[config.mk]
export PLATFORM = asap7
export DESIGN_NAME = pc_unit_flat
export DESIGN_NICKNAME = d
export VERILOG_FILES = /design/src/rtl/pc_unit_pkg.sv /design/src/rtl/pc_unit_if.sv /design/src/rtl/pc_unit_adder.sv /design/src/rtl/pc_unit.sv /design/src/flat_wrapper.sv
export SDC_FILE = /design/constraint.sdc
export NUM_CORES = 1
export LEC_CHECK = 0
export ABC_AREA = 0
export BUFFER_PORTS_ARGS = -buffer_cell BUFx4_ASAP7_75t_R
export CAP_MARGIN = 20
export CORE_AREA = 1 1 11.5 11.7
export CORNER = BC
export DETAILED_ROUTE_END_ITERATION = 8
export DIE_AREA = 0 0 12.5 12.7
export PLACE_DENSITY = 0.58
export SLEW_MARGIN = 20
export SYNTH_ARGS = -nofsm -noshare
export SYNTH_HDL_FRONTEND = slang
export SYNTH_SLANG_ARGS = --single-unit
[constraint.sdc]
# times in ps, capacitances in fF
create_clock -name i_clk -period 324 [get_ports i_clk]
set_clock_uncertainty 20 [all_clocks]
set_input_delay 64.8 -clock i_clk [delete_from_list [all_inputs] [get_ports i_clk]]
set_output_delay 64.8 -clock i_clk [all_outputs]
set_load 2 [all_outputs]
[src/rtl/pc_unit_pkg.sv]
// pc_unit_pkg: shared state encodings and default constants for the IF-stage
// program counter; also consumed by the debug unit.
package pc_unit_pkg;

  typedef enum logic [1:0] {
    ST_RUN       = 2'b00,
    ST_HALTED    = 2'b01,
    ST_STEP_WAIT = 2'b10
  } pc_state_e;

  localparam int unsigned DEF_PC_WIDTH     = 32;
  localparam int unsigned DEF_PC_INC       = 4;
  localparam int unsigned DEF_RESET_VECTOR = 0;

  // Redirect request as seen by the next-PC mux.
  typedef struct packed {
    logic jump;
    logic branch;
    logic stall;
  } pc_ctrl_t;

endpackage

[src/rtl/pc_unit_if.sv]
// pc_unit_if: control/redirect inputs and fetch outputs of the PC stage.
// With PC_UNIT_STEP_EN defined the debug single-step signals are added.
interface pc_unit_if #(
  parameter int unsigned PC_WIDTH = 32
);
  logic                i_stall;
  logic                i_branch_taken;
  logic [PC_WIDTH-1:0] i_branch_target;
  logic                i_jump;
  logic [PC_WIDTH-1:0] i_jump_target;
  logic                i_halt;
`ifdef PC_UNIT_STEP_EN
  logic                i_step_mode;
  logic                i_step;
`endif
  logic [PC_WIDTH-1:0] o_pc;
  logic [PC_WIDTH-1:0] o_pc_inc;
  logic                o_fetch_valid;
  logic                o_halted;

  // Pipeline / hazard / debug side.
  modport master (
    output i_stall, i_branch_taken, i_branch_target, i_jump, i_jump_target, i_halt,
`ifdef PC_UNIT_STEP_EN
    output i_step_mode, i_step,
`endif
    input  o_pc, o_pc_inc, o_fetch_valid, o_halted
  );

  // PC unit side.
  modport slave (
    input  i_stall, i_branch_taken, i_branch_target, i_jump, i_jump_target, i_halt,
`ifdef PC_UNIT_STEP_EN
    input  i_step_mode, i_step,
`endif
    output o_pc, o_pc_inc, o_fetch_valid, o_halted
  );
endinterface

[src/rtl/pc_unit_adder.sv]
// pc_adder: combinational PC incrementer, wraps silently modulo 2^PC_WIDTH.
module pc_adder #(
  parameter int unsigned PC_WIDTH = 32,
  parameter int unsigned PC_INC   = 4
) (
  input  logic [PC_WIDTH-1:0] i_adder,
  output logic [PC_WIDTH-1:0] o_adder
);
  assign o_adder = i_adder + PC_WIDTH'(PC_INC);
endmodule

[src/rtl/pc_unit.sv]
// pc_unit: registered program counter for the IF stage with redirect muxing,
// stall hold and a halt state machine. Optional debug single-step is
// enabled by defining PC_UNIT_STEP_EN.
module pc_unit
  import pc_unit_pkg::*;
#(
  parameter int unsigned         PC_WIDTH     = DEF_PC_WIDTH,
  parameter int unsigned         PC_INC       = DEF_PC_INC,
  parameter logic [PC_WIDTH-1:0] RESET_VECTOR = PC_WIDTH'(DEF_RESET_VECTOR)
) (
  input logic        i_clk,
  input logic        i_rst_n,
  pc_unit_if.slave   bus
);

  pc_state_e           state;
  logic [PC_WIDTH-1:0] pc;
  logic [PC_WIDTH-1:0] pc_inc;
  logic [PC_WIDTH-1:0] next_pc;
  pc_ctrl_t            ctrl;

  pc_adder #(
    .PC_WIDTH (PC_WIDTH),
    .PC_INC   (PC_INC)
  ) u_adder (
    .i_adder (pc),
    .o_adder (pc_inc)
  );

  assign ctrl = '{jump: bus.i_jump, branch: bus.i_branch_taken, stall: bus.i_stall};

  // Next-PC mux: jump beats branch, any redirect beats stall, else increment.
  always_comb begin
    next_pc = pc_inc;
    if (ctrl.jump)        next_pc = bus.i_jump_target;
    else if (ctrl.branch) next_pc = bus.i_branch_target;
    else if (ctrl.stall)  next_pc = pc;
  end

  // PC register and run/halt(/step) state machine; halt outranks all redirects.
  always_ff @(posedge i_clk) begin
    if (!i_rst_n) begin
      pc    <= RESET_VECTOR;
      state <= ST_RUN;
    end else begin
      case (state)
        ST_RUN: begin
          if (bus.i_halt) begin
            state <= ST_HALTED;
          end else begin
            pc <= next_pc;
`ifdef PC_UNIT_STEP_EN
            // A stalled step still consumes the step; the refetch needs another pulse.
            if (bus.i_step_mode) state <= ST_STEP_WAIT;
`endif
          end
        end
        ST_HALTED: state <= ST_HALTED;
`ifdef PC_UNIT_STEP_EN
        ST_STEP_WAIT: begin
          if (!bus.i_step_mode || bus.i_step) state <= ST_RUN;
        end
`endif
        default: state <= ST_RUN;
      endcase
    end
  end

  // Fetch is only meaningful while running and out of reset.
  assign bus.o_pc          = pc;
  assign bus.o_pc_inc      = pc_inc;
  assign bus.o_halted      = (state == ST_HALTED);
  assign bus.o_fetch_valid = i_rst_n && (state == ST_RUN);

endmodule

[src/flat_wrapper.sv]
// flat-port wrapper written by rule: the top's interface ports become plain ports
module pc_unit_flat import pc_unit_pkg::*;
#(
  parameter int unsigned         PC_WIDTH     = DEF_PC_WIDTH,
  parameter int unsigned         PC_INC       = DEF_PC_INC,
  parameter logic [PC_WIDTH-1:0] RESET_VECTOR = PC_WIDTH'(DEF_RESET_VECTOR)
)
  (i_clk, i_rst_n, bus_i_stall, bus_i_branch_taken, bus_i_branch_target, bus_i_jump, bus_i_jump_target, bus_i_halt, bus_o_pc, bus_o_pc_inc, bus_o_fetch_valid, bus_o_halted);
  pc_unit_if #(.PC_WIDTH(PC_WIDTH)) bus_i ();
  input logic i_clk;
  input logic i_rst_n;
  input wire logic [$bits(bus_i.i_stall)-1:0] bus_i_stall;
  input wire logic [$bits(bus_i.i_branch_taken)-1:0] bus_i_branch_taken;
  input wire logic [$bits(bus_i.i_branch_target)-1:0] bus_i_branch_target;
  input wire logic [$bits(bus_i.i_jump)-1:0] bus_i_jump;
  input wire logic [$bits(bus_i.i_jump_target)-1:0] bus_i_jump_target;
  input wire logic [$bits(bus_i.i_halt)-1:0] bus_i_halt;
  output wire logic [$bits(bus_i.o_pc)-1:0] bus_o_pc;
  output wire logic [$bits(bus_i.o_pc_inc)-1:0] bus_o_pc_inc;
  output wire logic [$bits(bus_i.o_fetch_valid)-1:0] bus_o_fetch_valid;
  output wire logic [$bits(bus_i.o_halted)-1:0] bus_o_halted;
  assign bus_i.i_stall = bus_i_stall;
  assign bus_i.i_branch_taken = bus_i_branch_taken;
  assign bus_i.i_branch_target = bus_i_branch_target;
  assign bus_i.i_jump = bus_i_jump;
  assign bus_i.i_jump_target = bus_i_jump_target;
  assign bus_i.i_halt = bus_i_halt;
  assign bus_o_pc = bus_i.o_pc;
  assign bus_o_pc_inc = bus_i.o_pc_inc;
  assign bus_o_fetch_valid = bus_i.o_fetch_valid;
  assign bus_o_halted = bus_i.o_halted;
  pc_unit #(.PC_WIDTH(PC_WIDTH), .PC_INC(PC_INC), .RESET_VECTOR(RESET_VECTOR)) u_core (.i_clk(i_clk), .i_rst_n(i_rst_n), .bus(bus_i));
endmodule
==> impl_metrics.json, run 1 <==
{
  "outcome": "finished, violations left",
  "violations": "negative setup slack",
  "fin_util_pct": 48.8,
  "min_to": "u_core.bus.o_pc[0]$_SDFFE_PN0P_",
  "grt_pass1_vias": 3466,
  "start_util_pct": 33.0,
  "final_nets": 511,
  "clk_latency_ps": 37,
  "synth_nets": 372,
  "synth_ff_type": "DFFHQNx1",
  "gr-total-overflow": 0,
  "pin_count": 136,
  "worstSetupStartpoint": "u_core.bus.o_pc[5]$_SDFFE_PN0P_",
  "worstHoldStart": "u_core.bus.o_pc[0]$_SDFFE_PN0P_",
  "drv_slew": 0,
  "rrSetupSlack_ps": 74,
  "clk_pin_slew_worst_paths_ps": 23,
  "die_area_um2": 159,
  "cts-root-buf": "BUFx2",
  "seq_area_frac_synth_pct": 26.6,
  "io_buffers": 135,
  "cts_tree": "built",
  "worstPathMaxFanout": 6,
  "syn-cell-area_um2": 36.2,
  "startpoint_type": "flip-flop",
  "tightestPinTransition_ps": 98.9,
  "p_leak_nw": 35.5,
  "synth_top_area_cell": "DFFHQNx1",
  "clock.fmax_mhz": 3050,
  "die_w_um": 12.5,
  "avgSynthCellArea_um2": 0.120,
  "coreArea_um2": 110,
  "finalHoldViolCount": 0,
  "synthDominantCellAreaShare_pct": 26.6,
  "layout.cells.non_filler": 519,
  "slew_headroom_pct": 69.1,
  "fin_ws_ps": -3.72,
  "cts_buffer_depth": 2,
  "m3_length_um": 496,
  "rr_worst_depth": 7,
  "r2r-start": "u_core.bus.o_pc[5]$_SDFFE_PN0P_",
  "wl_m4_um": 135,
  "synthArstFlopShare_pct": 0,
  "post-dp-hpwl_um": 855,
  "ys_seq_elements": 33,
  "setup_violations": 6,
  "dr.max_layer_used": "M5",
  "drt-vias-per-instance": 6.89,
  "cts.sinks": 33,
  "fp.dieH_um": 12.7,
  "arrival_ps": 243,
  "gp_congestion": 0.553,
  "synth_area_leaders": "DFFHQNx1, AO221x1, XNOR2x2, OA211x2, AO21x1",
  "syn_inst": 302,
  "wl_m2_um": 425,
  "dp.cells": 503,
  "route.detailed.wl_per_inst_um": 2.13,
  "rsz0062_at_grt": "true",
  "grt_pass1_wl_um": 1700,
  "min_delay_path_depth": 2,
  "hold_path.class": "flip-flop to flip-flop",
  "drtPass1Iterations": 4,
  "cp-end-kind": "output port",
  "fin_crit_sh_pct": 101,
  "final_layout_size_suffix_gt1_share_pct": 56.7,
  "dr.first_iter.drc_count": 98,
  "num_vias": 3575,
  "area_delta_synth_final_pct": 47.8,
  "cts_buffers": 5,
  "antenna_left": 0,
  "num_rows": 39,
  "maxCapViolCount": 0,
  "grt_start_max_net_pins": 36,
  "path_class": "flip-flop to output port",
  "r2r-end": "u_core.bus.o_pc[21]$_SDFFE_PN0P_",
  "peakVddDrop_v": 0.00257,
  "yosysUniqueCellTypes": 27,
  "drt_wl_total_um": 1100,
  "grt_util_all_layers_pct": 8.33,
  "required_ps": 239,
  "drc": 0,
  "power_density_nw_per_um2": 8390,
  "finalCriticalPeriod_ps": 328,
  "n_antenna_cell": 0,
  "synth_warnings": 1,
  "htree_levels": 2
}
-- per-layer routing --
metal  GRT usage [%]  up-vias
M1                 -     1380
M6                 0        0
M4              3.62       65
M2              19.1     1882
M3              15.8      248
M5              2.45        0
M7                 0        -
-- cell usage in the layout, fill, tap and decap left out, types with 5 or more instances in the layout --
cell        n
BUFx4     126
BUFx2       6
NOR2x1      7
OA21x2     12
XNOR2x2    19
BUFx3      19
DFFHQNx1   32
OA211x2    26
AND3x1      7
AO221x1    25
OR4x1      13
AND2x2     15
AO22x1      6
AO21x1     28
OR3x1      11
OR2x2       6
INVx1      38
NAND2x1     5
BUFx6f      9
-- worst max-delay path by stage --
stage / endpoint
floorplan: bus_o_pc_inc[31]
global placement: bus_o_pc_inc[31]
detailed placement: bus_o_pc_inc[31]
CTS: bus_o_pc_inc[21]
global route: bus_o_pc_inc[31]
finish: bus_o_pc_inc[31]
-- layout make-up --
type,instances,area (um^2)
inverter,38,1.66
tap,78,2.27
fill,629,56.2
sequential,33,9.64
multi-input combinational,206,23.2
clock buffer,7,0.554
timing repair buffer,157,16.2
-- synth_stat cells (2+ instances only) --
cell type / n
OR3x1: 13
OAI21x1: 3
AND2x2: 15
AND4x1: 2
XNOR2x2: 19
AO21x1: 28
AND3x1: 7
NAND2x1: 5
OA211x2: 26
OR4x1: 15
DFFHQNx1: 33
OR5x1: 4
BUFx2: 24
OR2x2: 6
AO221x1: 25
AOI21x1: 4
INVx1: 38
OA21x2: 12
NOR2x1: 9
AO22x1: 6
NOR3x1: 2
-- repair_timing --
item / 4_1_cts / 5_1_grt
pin swaps: 9 / 10
hold buffers: 0 / 0
gates resized for setup: 17 / 7
setup buffers: 9 / 0
endpoints found under the setup margin: 14 / 14
endpoints found under the hold margin: 0 / 0
-- state kept, by name, indices dropped and copies added, names as in the netlist --
name	count
u_core.bus.o_pc	32
u_core.state	1
-- logic make-up (layout without fill, tap and decap cells) --
logic type / Yosys count / in the layout / share of synthesized area (%)
flops: 33 / 33 / 26.6
simple gates: 79 / 79 / 20.6
xor+xnor: 21 / 21 / 9.34
compound gates: 106 / 106 / 33.7
buf+inv: 63 / 202 / 9.82
-- per-stage QoR --
stage,power [W],hold slack (ps),setup TNS [ps],setup slack [ps],area [um^2]
after floorplan,0.000284,33.6,0,30.0,36.2
after global placement,0.000366,33.8,0,23.2,51.6
after detailed placement,0.000366,34.1,0,19.1,51.6
after CTS,0.000451,34.6,-15.2,-4.45,53.4
after global routing,0.000464,36.5,-56.9,-9.34,53.5
final,0.000449,34.2,-9.02,-3.72,53.5
-- worst max-delay path, stage by stage, from the launching register on --
cell	delay [ps]
DFFHQNx1	41
OR5x1	38
OR4x2	42
OR3x2	32
NOR2x1	10
XNOR2x2	27
BUFx6f	12
-- power breakdown --
group	total, W	switching, W	internal (W)
registers	0.000180	0.0000117	0.000168
logic	0.000185	0.0000722	0.000113
clock network	0.0000842	0.0000521	0.0000322
total	0.000449	0.000136	0.000313
Power figures use the tool's default switching activity.
==> inputs of run 2 (changes only) <==
Settings changed: SKIP_LAST_GASP from default to 1.
==> impl_metrics.json, run 2 (synthesis results as in run 1) <==
{
  "wl_m4_um": 133,
  "drtPass1Iterations": 4,
  "cp_slowest_cell": "OR4x2",
  "path_class": "flip-flop to output port",
  "r2r-end": "u_core.bus.o_pc[21]$_SDFFE_PN0P_",
  "cts_hold_buffers": 0,
  "antenna_left": 0,
  "rr_worst_depth": 7,
  "grt.m3_usage_pct": 15.8,
  "grt_start_max_net_pins": 36,
  "multi_input_area_um2": 23.2,
  "fillerInstances": 628,
  "postLayoutCellArea_um2": 53.5,
  "htree_levels": 2,
  "clk_latency_ps": 37,
  "post-dp-hpwl_um": 855,
  "power_density_nw_per_um2": 8380,
  "num_rows": 39,
  "fin_util_pct": 48.7,
  "min_to": "u_core.bus.o_pc[0]$_SDFFE_PN0P_",
  "slew_headroom_pct": 69.8,
  "cts.sinks": 33,
  "place_worst_setup_slack_ps": 19.1,
  "io_buffers": 135,
  "gr-total-overflow": 0,
  "dr.first_iter.drc_count": 112,
  "worstPathMaxFanout": 6,
  "grt_pass1_vias": 3465,
  "num_vias": 3574,
  "die_area_um2": 159,
  "drv_slew": 0,
  "gp_congestion": 0.553,
  "cts_buffers": 5,
  "drt_wl_total_um": 1100,
  "layout.cells.non_filler": 519,
  "fin_crit_sh_pct": 101,
  "maxCapViolCount": 0,
  "r2r-start": "u_core.bus.o_pc[5]$_SDFFE_PN0P_",
  "cts_buffer_depth": 2,
  "n_antenna_cell": 0,
  "drt-vias-per-instance": 6.89,
  "startpoint_type": "flip-flop",
  "p_leak_nw": 35.5,
  "setup_violations": 7,
  "fin_ws_ps": -3.54,
  "peakVddDrop_v": 0.00256,
  "cts-root-buf": "BUFx2",
  "route.detailed.wl_per_inst_um": 2.13,
  "path_cells": "OR5x1 > OR4x2 > BUFx6f > OR4x1 > XNOR2x2 > BUFx6f",
  "area_delta_synth_final_pct": 47.6,
  "finalCriticalPeriod_ps": 328,
  "final_layout_size_suffix_gt1_share_pct": 56.7,
  "arrival_ps": 243,
  "worstSetupStartpoint": "u_core.bus.o_pc[5]$_SDFFE_PN0P_",
  "placed_area_um2": 51.6,
  "rsz0062_at_grt": "true",
  "path_common_cell": "BUFx6f",
  "final_cell_mix": "BUFx4, INVx1, DFFHQNx1, AO21x1, OA211x2",
  "power.total_w": 0.000449,
  "outcome": "finished, violations left",
  "grt.busiest_layer": "M2",
  "grtUsagem2_pct": 19.1,
  "grt_util_all_layers_pct": 8.33,
  "wl_m2_um": 428,
  "required_ps": 239,
  "drc": 0,
  "fp.dieH_um": 12.7,
  "finalHoldViolCount": 0,
  "die_w_um": 12.5,
  "grt_pass1_wl_um": 1700,
  "m3_length_um": 495,
  "rrSetupSlack_ps": 72,
  "start_util_pct": 33.0,
  "hold_path.class": "flip-flop to flip-flop",
  "min_delay_path_depth": 2,
  "largest_reg_flops": 32,
  "clock.fmax_mhz": 3050,
  "pin_count": 136,
  "final_nets": 511,
  "cts_tree": "built",
  "slowest_delay_ps": 42,
  "dp.cells": 503,
  "violations": "negative setup slack",
  "regArea_um2": 9.64,
  "cp-end-kind": "output port",
  "tightestPinTransition_ps": 96.6,
  "coreArea_um2": 110,
  "gr-usage-m4_pct": 3.62,
  "worstHoldStart": "u_core.bus.o_pc[0]$_SDFFE_PN0P_",
  "layout_commonest_cell": "BUFx4",
  "clk_pin_slew_worst_paths_ps": 23
}
[run 2: repair_timing]
action,CTS,global route
setup buffers,9,0
pin swaps,9,8
resized for setup,16,6
endpoints found under the setup margin,14,14
[run 2: critical path: cells and delay by family, from the launching register on]
family / cells / cell delay [ps]
XOR/XNOR: 1 / 23
buffers and inverters: 2 / 31
flip-flops: 1 / 41
AND/OR/NAND/NOR: 3 / 108
[run 2: final cells by class]
class / count / share of cell area, %
multi-input combinational: 206 / 43.4
clock buffer: 7 / 1.04
inverter: 38 / 3.11
timing repair buffer: 157 / 30.2
tap: 78 / 4.25
sequential: 33 / 18.0
[run 2: power by group]
group,switching (W),internal (W)
combinational,0.0000720,0.000113
clock,0.0000519,0.0000322
sequential,0.0000117,0.000168
[run 2: how the worst max path moves through the flow]
stage / endpoint / slack [ps] / cells past startpoint
6_report: bus_o_pc_inc[21] / -4 / 6
3_5_place_dp: bus_o_pc_inc[31] / 19 / 6
2_1_floorplan: bus_o_pc_inc[31] / 30 / 6
3_3_place_gp: bus_o_pc_inc[31] / 23 / 6
5_1_grt: bus_o_pc_inc[31] / -9 / 6
4_1_cts: bus_o_pc_inc[21] / -4 / 6
[run 2: per-stage QoR]
| step | setup TNS (ps) | hold slack (ps) |
|---|---|---|
| after floorplan | 0 | 33.6 |
| after global placement | 0 | 33.8 |
| after detailed placement | 0 | 34.1 |
| after CTS | -17.4 | 34.6 |
| after global routing | -63.3 | 36.5 |
| final | -12.3 | 34.4 |
[run 2: layer usage]
layer	vias to the layer above	share of wire [%]
M1	1380	-
M2	1879	39
M3	248	45
M4	67	12
M5	0	4.3
M6	0	0
M7	-	0
==> inputs of run 3 (changes only) <==
Settings changed: CORE_AREA 1 1 11.5 11.7 to 1 1 10.7 10.9, DIE_AREA 0 0 12.5 12.7 to 0 0 11.7 11.9, PLACE_DENSITY 0.58 to 0.66.
Clock period 324 ps to 310 ps, I/O delays scaled along.
==> impl_metrics.json, run 3 (synthesis results as in run 1) <==
{
  "required_ps": 228,
  "post-dp-hpwl_um": 815,
  "placed_area_um2": 51.6,
  "worstHoldStart": "u_core.bus.o_pc[0]$_SDFFE_PN0P_",
  "peakVddDrop_v": 0.00225,
  "p_leak_nw": 37.8,
  "r2r-start": "u_core.bus.o_pc[11]$_SDFFE_PN0P_",
  "tightestPinTransition_ps": 88.1,
  "slew_headroom_pct": 72.5,
  "comb_power_share_pct": 42.4,
  "path_cells": "OR4x1 > OR4x2 > OR3x2 > NOR2x1 > XNOR2x2 > BUFx6f",
  "io_buffers": 135,
  "coreArea_um2": 94.0,
  "drv_slew": 0,
  "drt-vias-per-instance": 6.78,
  "finalCriticalPeriod_ps": 322,
  "grt_pass1_vias": 3519,
  "grt_start_max_net_pins": 36,
  "fin_crit_sh_pct": 104,
  "htree_levels": 2,
  "cts_buffers": 5,
  "grt_pass1_wl_um": 1670,
  "outcome": "finished, violations left",
  "cts_hold_buffers": 0,
  "clock.fmax_mhz": 3100,
  "final_layout_size_suffix_gt1_share_pct": 59.0,
  "cp_top_family": "simple AND/OR/NAND/NOR gates",
  "cts_tree": "built",
  "setup_violations": 10,
  "layout.cells.non_filler": 533,
  "wl_m2_um": 380,
  "cp-end-kind": "output port",
  "die_area_um2": 139,
  "cts.sinks": 33,
  "drt_wl_total_um": 1090,
  "m3_length_um": 545,
  "rsz0062_at_grt": "true",
  "maxCapViolCount": 0,
  "area_delta_synth_final_pct": 52.4,
  "layout_commonest_cell": "BUFx4",
  "largest_reg_flops": 32,
  "p_switching_w": 0.000141,
  "dr.first_iter.drc_count": 90,
  "final_nets": 530,
  "clk_pin_slew_worst_paths_ps": 22,
  "hold_path.class": "flip-flop to flip-flop",
  "die_w_um": 11.7,
  "fp.dieH_um": 11.9,
  "path_class": "flip-flop to output port",
  "pin_count": 136,
  "place_worst_setup_slack_ps": 14.6,
  "power_density_nw_per_um2": 8580,
  "seqPwrFrac_pct": 39.3,
  "gr-total-overflow": 0,
  "cp_slowest_cell": "DFFHQNx1",
  "power_frac_clock_pct": 18.3,
  "start_util_pct": 38.6,
  "violations": "negative setup slack",
  "intPower_w": 0.000332,
  "worstPathMaxFanout": 6,
  "final_cell_mix": "BUFx4, BUFx3, INVx1, DFFHQNx1, AO21x1",
  "num_vias": 3615,
  "gp_congestion": 0.549,
  "worstSetupStartpoint": "u_core.bus.o_pc[11]$_SDFFE_PN0P_",
  "cts-root-buf": "BUFx2",
  "clk_latency_ps": 37,
  "drc": 0,
  "wl_m4_um": 107,
  "drtPass1Iterations": 5,
  "slowest_delay_ps": 46,
  "route.detailed.wl_per_inst_um": 2.05,
  "cts_buffer_depth": 2,
  "arrival_ps": 240,
  "startpoint_type": "flip-flop",
  "antenna_left": 0,
  "path_buf_inv": 1,
  "finalHoldViolCount": 0,
  "holdWs_ps": 35.1,
  "dp.cells": 500,
  "postLayoutCellArea_um2": 55.2,
  "grt_util_all_layers_pct": 9.36,
  "fin_ws_ps": -12.2,
  "p_sw_share_pct": 29.8,
  "n_antenna_cell": 0,
  "num_rows": 36
}
run 3: cell count changes in the layout (fill, tap and decap cells not counted):
cell | before | now
OR4x2 | 2 | 1
NOR2x2 | 2 | 3
OR5x2 | 0 | 1
BUFx3 | 19 | 40
NOR2x1 | 7 | 6
BUFx4 | 127 | 123
BUFx2 | 6 | 8
OR5x1 | 4 | 3
NOR3x2 | 0 | 1
NOR3x1 | 2 | 1
BUFx6f | 8 | 9
OR4x1 | 13 | 14
run 3: timing repair:
item                                    4_1_cts  5_1_grt
setup buffers                                12       13
endpoints found under the setup margin       17       16
gates resized for setup                      31        0
pin swaps                                    15       16
run 3: path summary, 6_finish.rpt:
kind / endpoint / slack (ps) / cells past startpoint
min: u_core.bus.o_pc[0]$_SDFFE_PN0P_ / 35 / 2
max reg2reg: u_core.bus.o_pc[24]$_SDFFE_PN0P_ / 50 / 10
max: bus_o_pc_inc[31] / -12 / 6
min reg2reg: u_core.bus.o_pc[0]$_SDFFE_PN0P_ / 35 / 2
run 3: area by class of cell:
type / count / area [um^2]
Multi-Input combinational cell: 206 / 23.4
Inverter: 38 / 1.66
Sequential cell: 33 / 9.64
Timing Repair Buffer: 176 / 17.8
Tap cell: 72 / 2.10
Clock buffer: 8 / 0.583
Fill cell: 526 / 38.7
run 3: power groups by stage:
stage | logic [W] | clock network, W | registers, W
3_3_place_gp | 0.000189 | 0 | 0.000194
6_report | 0.000201 | 0.0000865 | 0.000186
3_5_place_dp | 0.000189 | 0 | 0.000194
4_1_cts | 0.000197 | 0.0000872 | 0.000187
5_1_grt | 0.000209 | 0.0000928 | 0.000187
2_1_floorplan | 0.000103 | 0 | 0.000194
run 3: worst reg2reg max path: stages (launching register included):
cell and delay [ps]:
DFFHQNx1 46, OR4x1 30, OR4x2 41, BUFx6f 24, NOR2x2 10, BUFx3 14, AOI21x1 8, BUFx3 16
BUFx3 11, AO21x1 14, OA211x2 25
run 3: metal layers:
metal  vias up  GRT usage, %  part of all wire, %
M5           0          3.05                  5.4
M7           -             0                    0
M6           0             0                    0
M2        1869          18.7                   35
M4          78          3.61                  9.8
M1        1417             -                    -
M3         251          20.0                   50
run 3: per-stage QoR:
| step | util (%) | setup TNS [ps] | power (W) |
|---|---|---|---|
| global placement | 54.9 | 0 | 0.000383 |
| CTS | 57.6 | -92.6 | 0.000471 |
| global route | 58.8 | -160 | 0.000489 |
| floorplan | - | 0 | 0.000297 |
| finish | 58.8 | -59.8 | 0.000474 |
| detailed placement | 54.9 | 0 | 0.000383 |
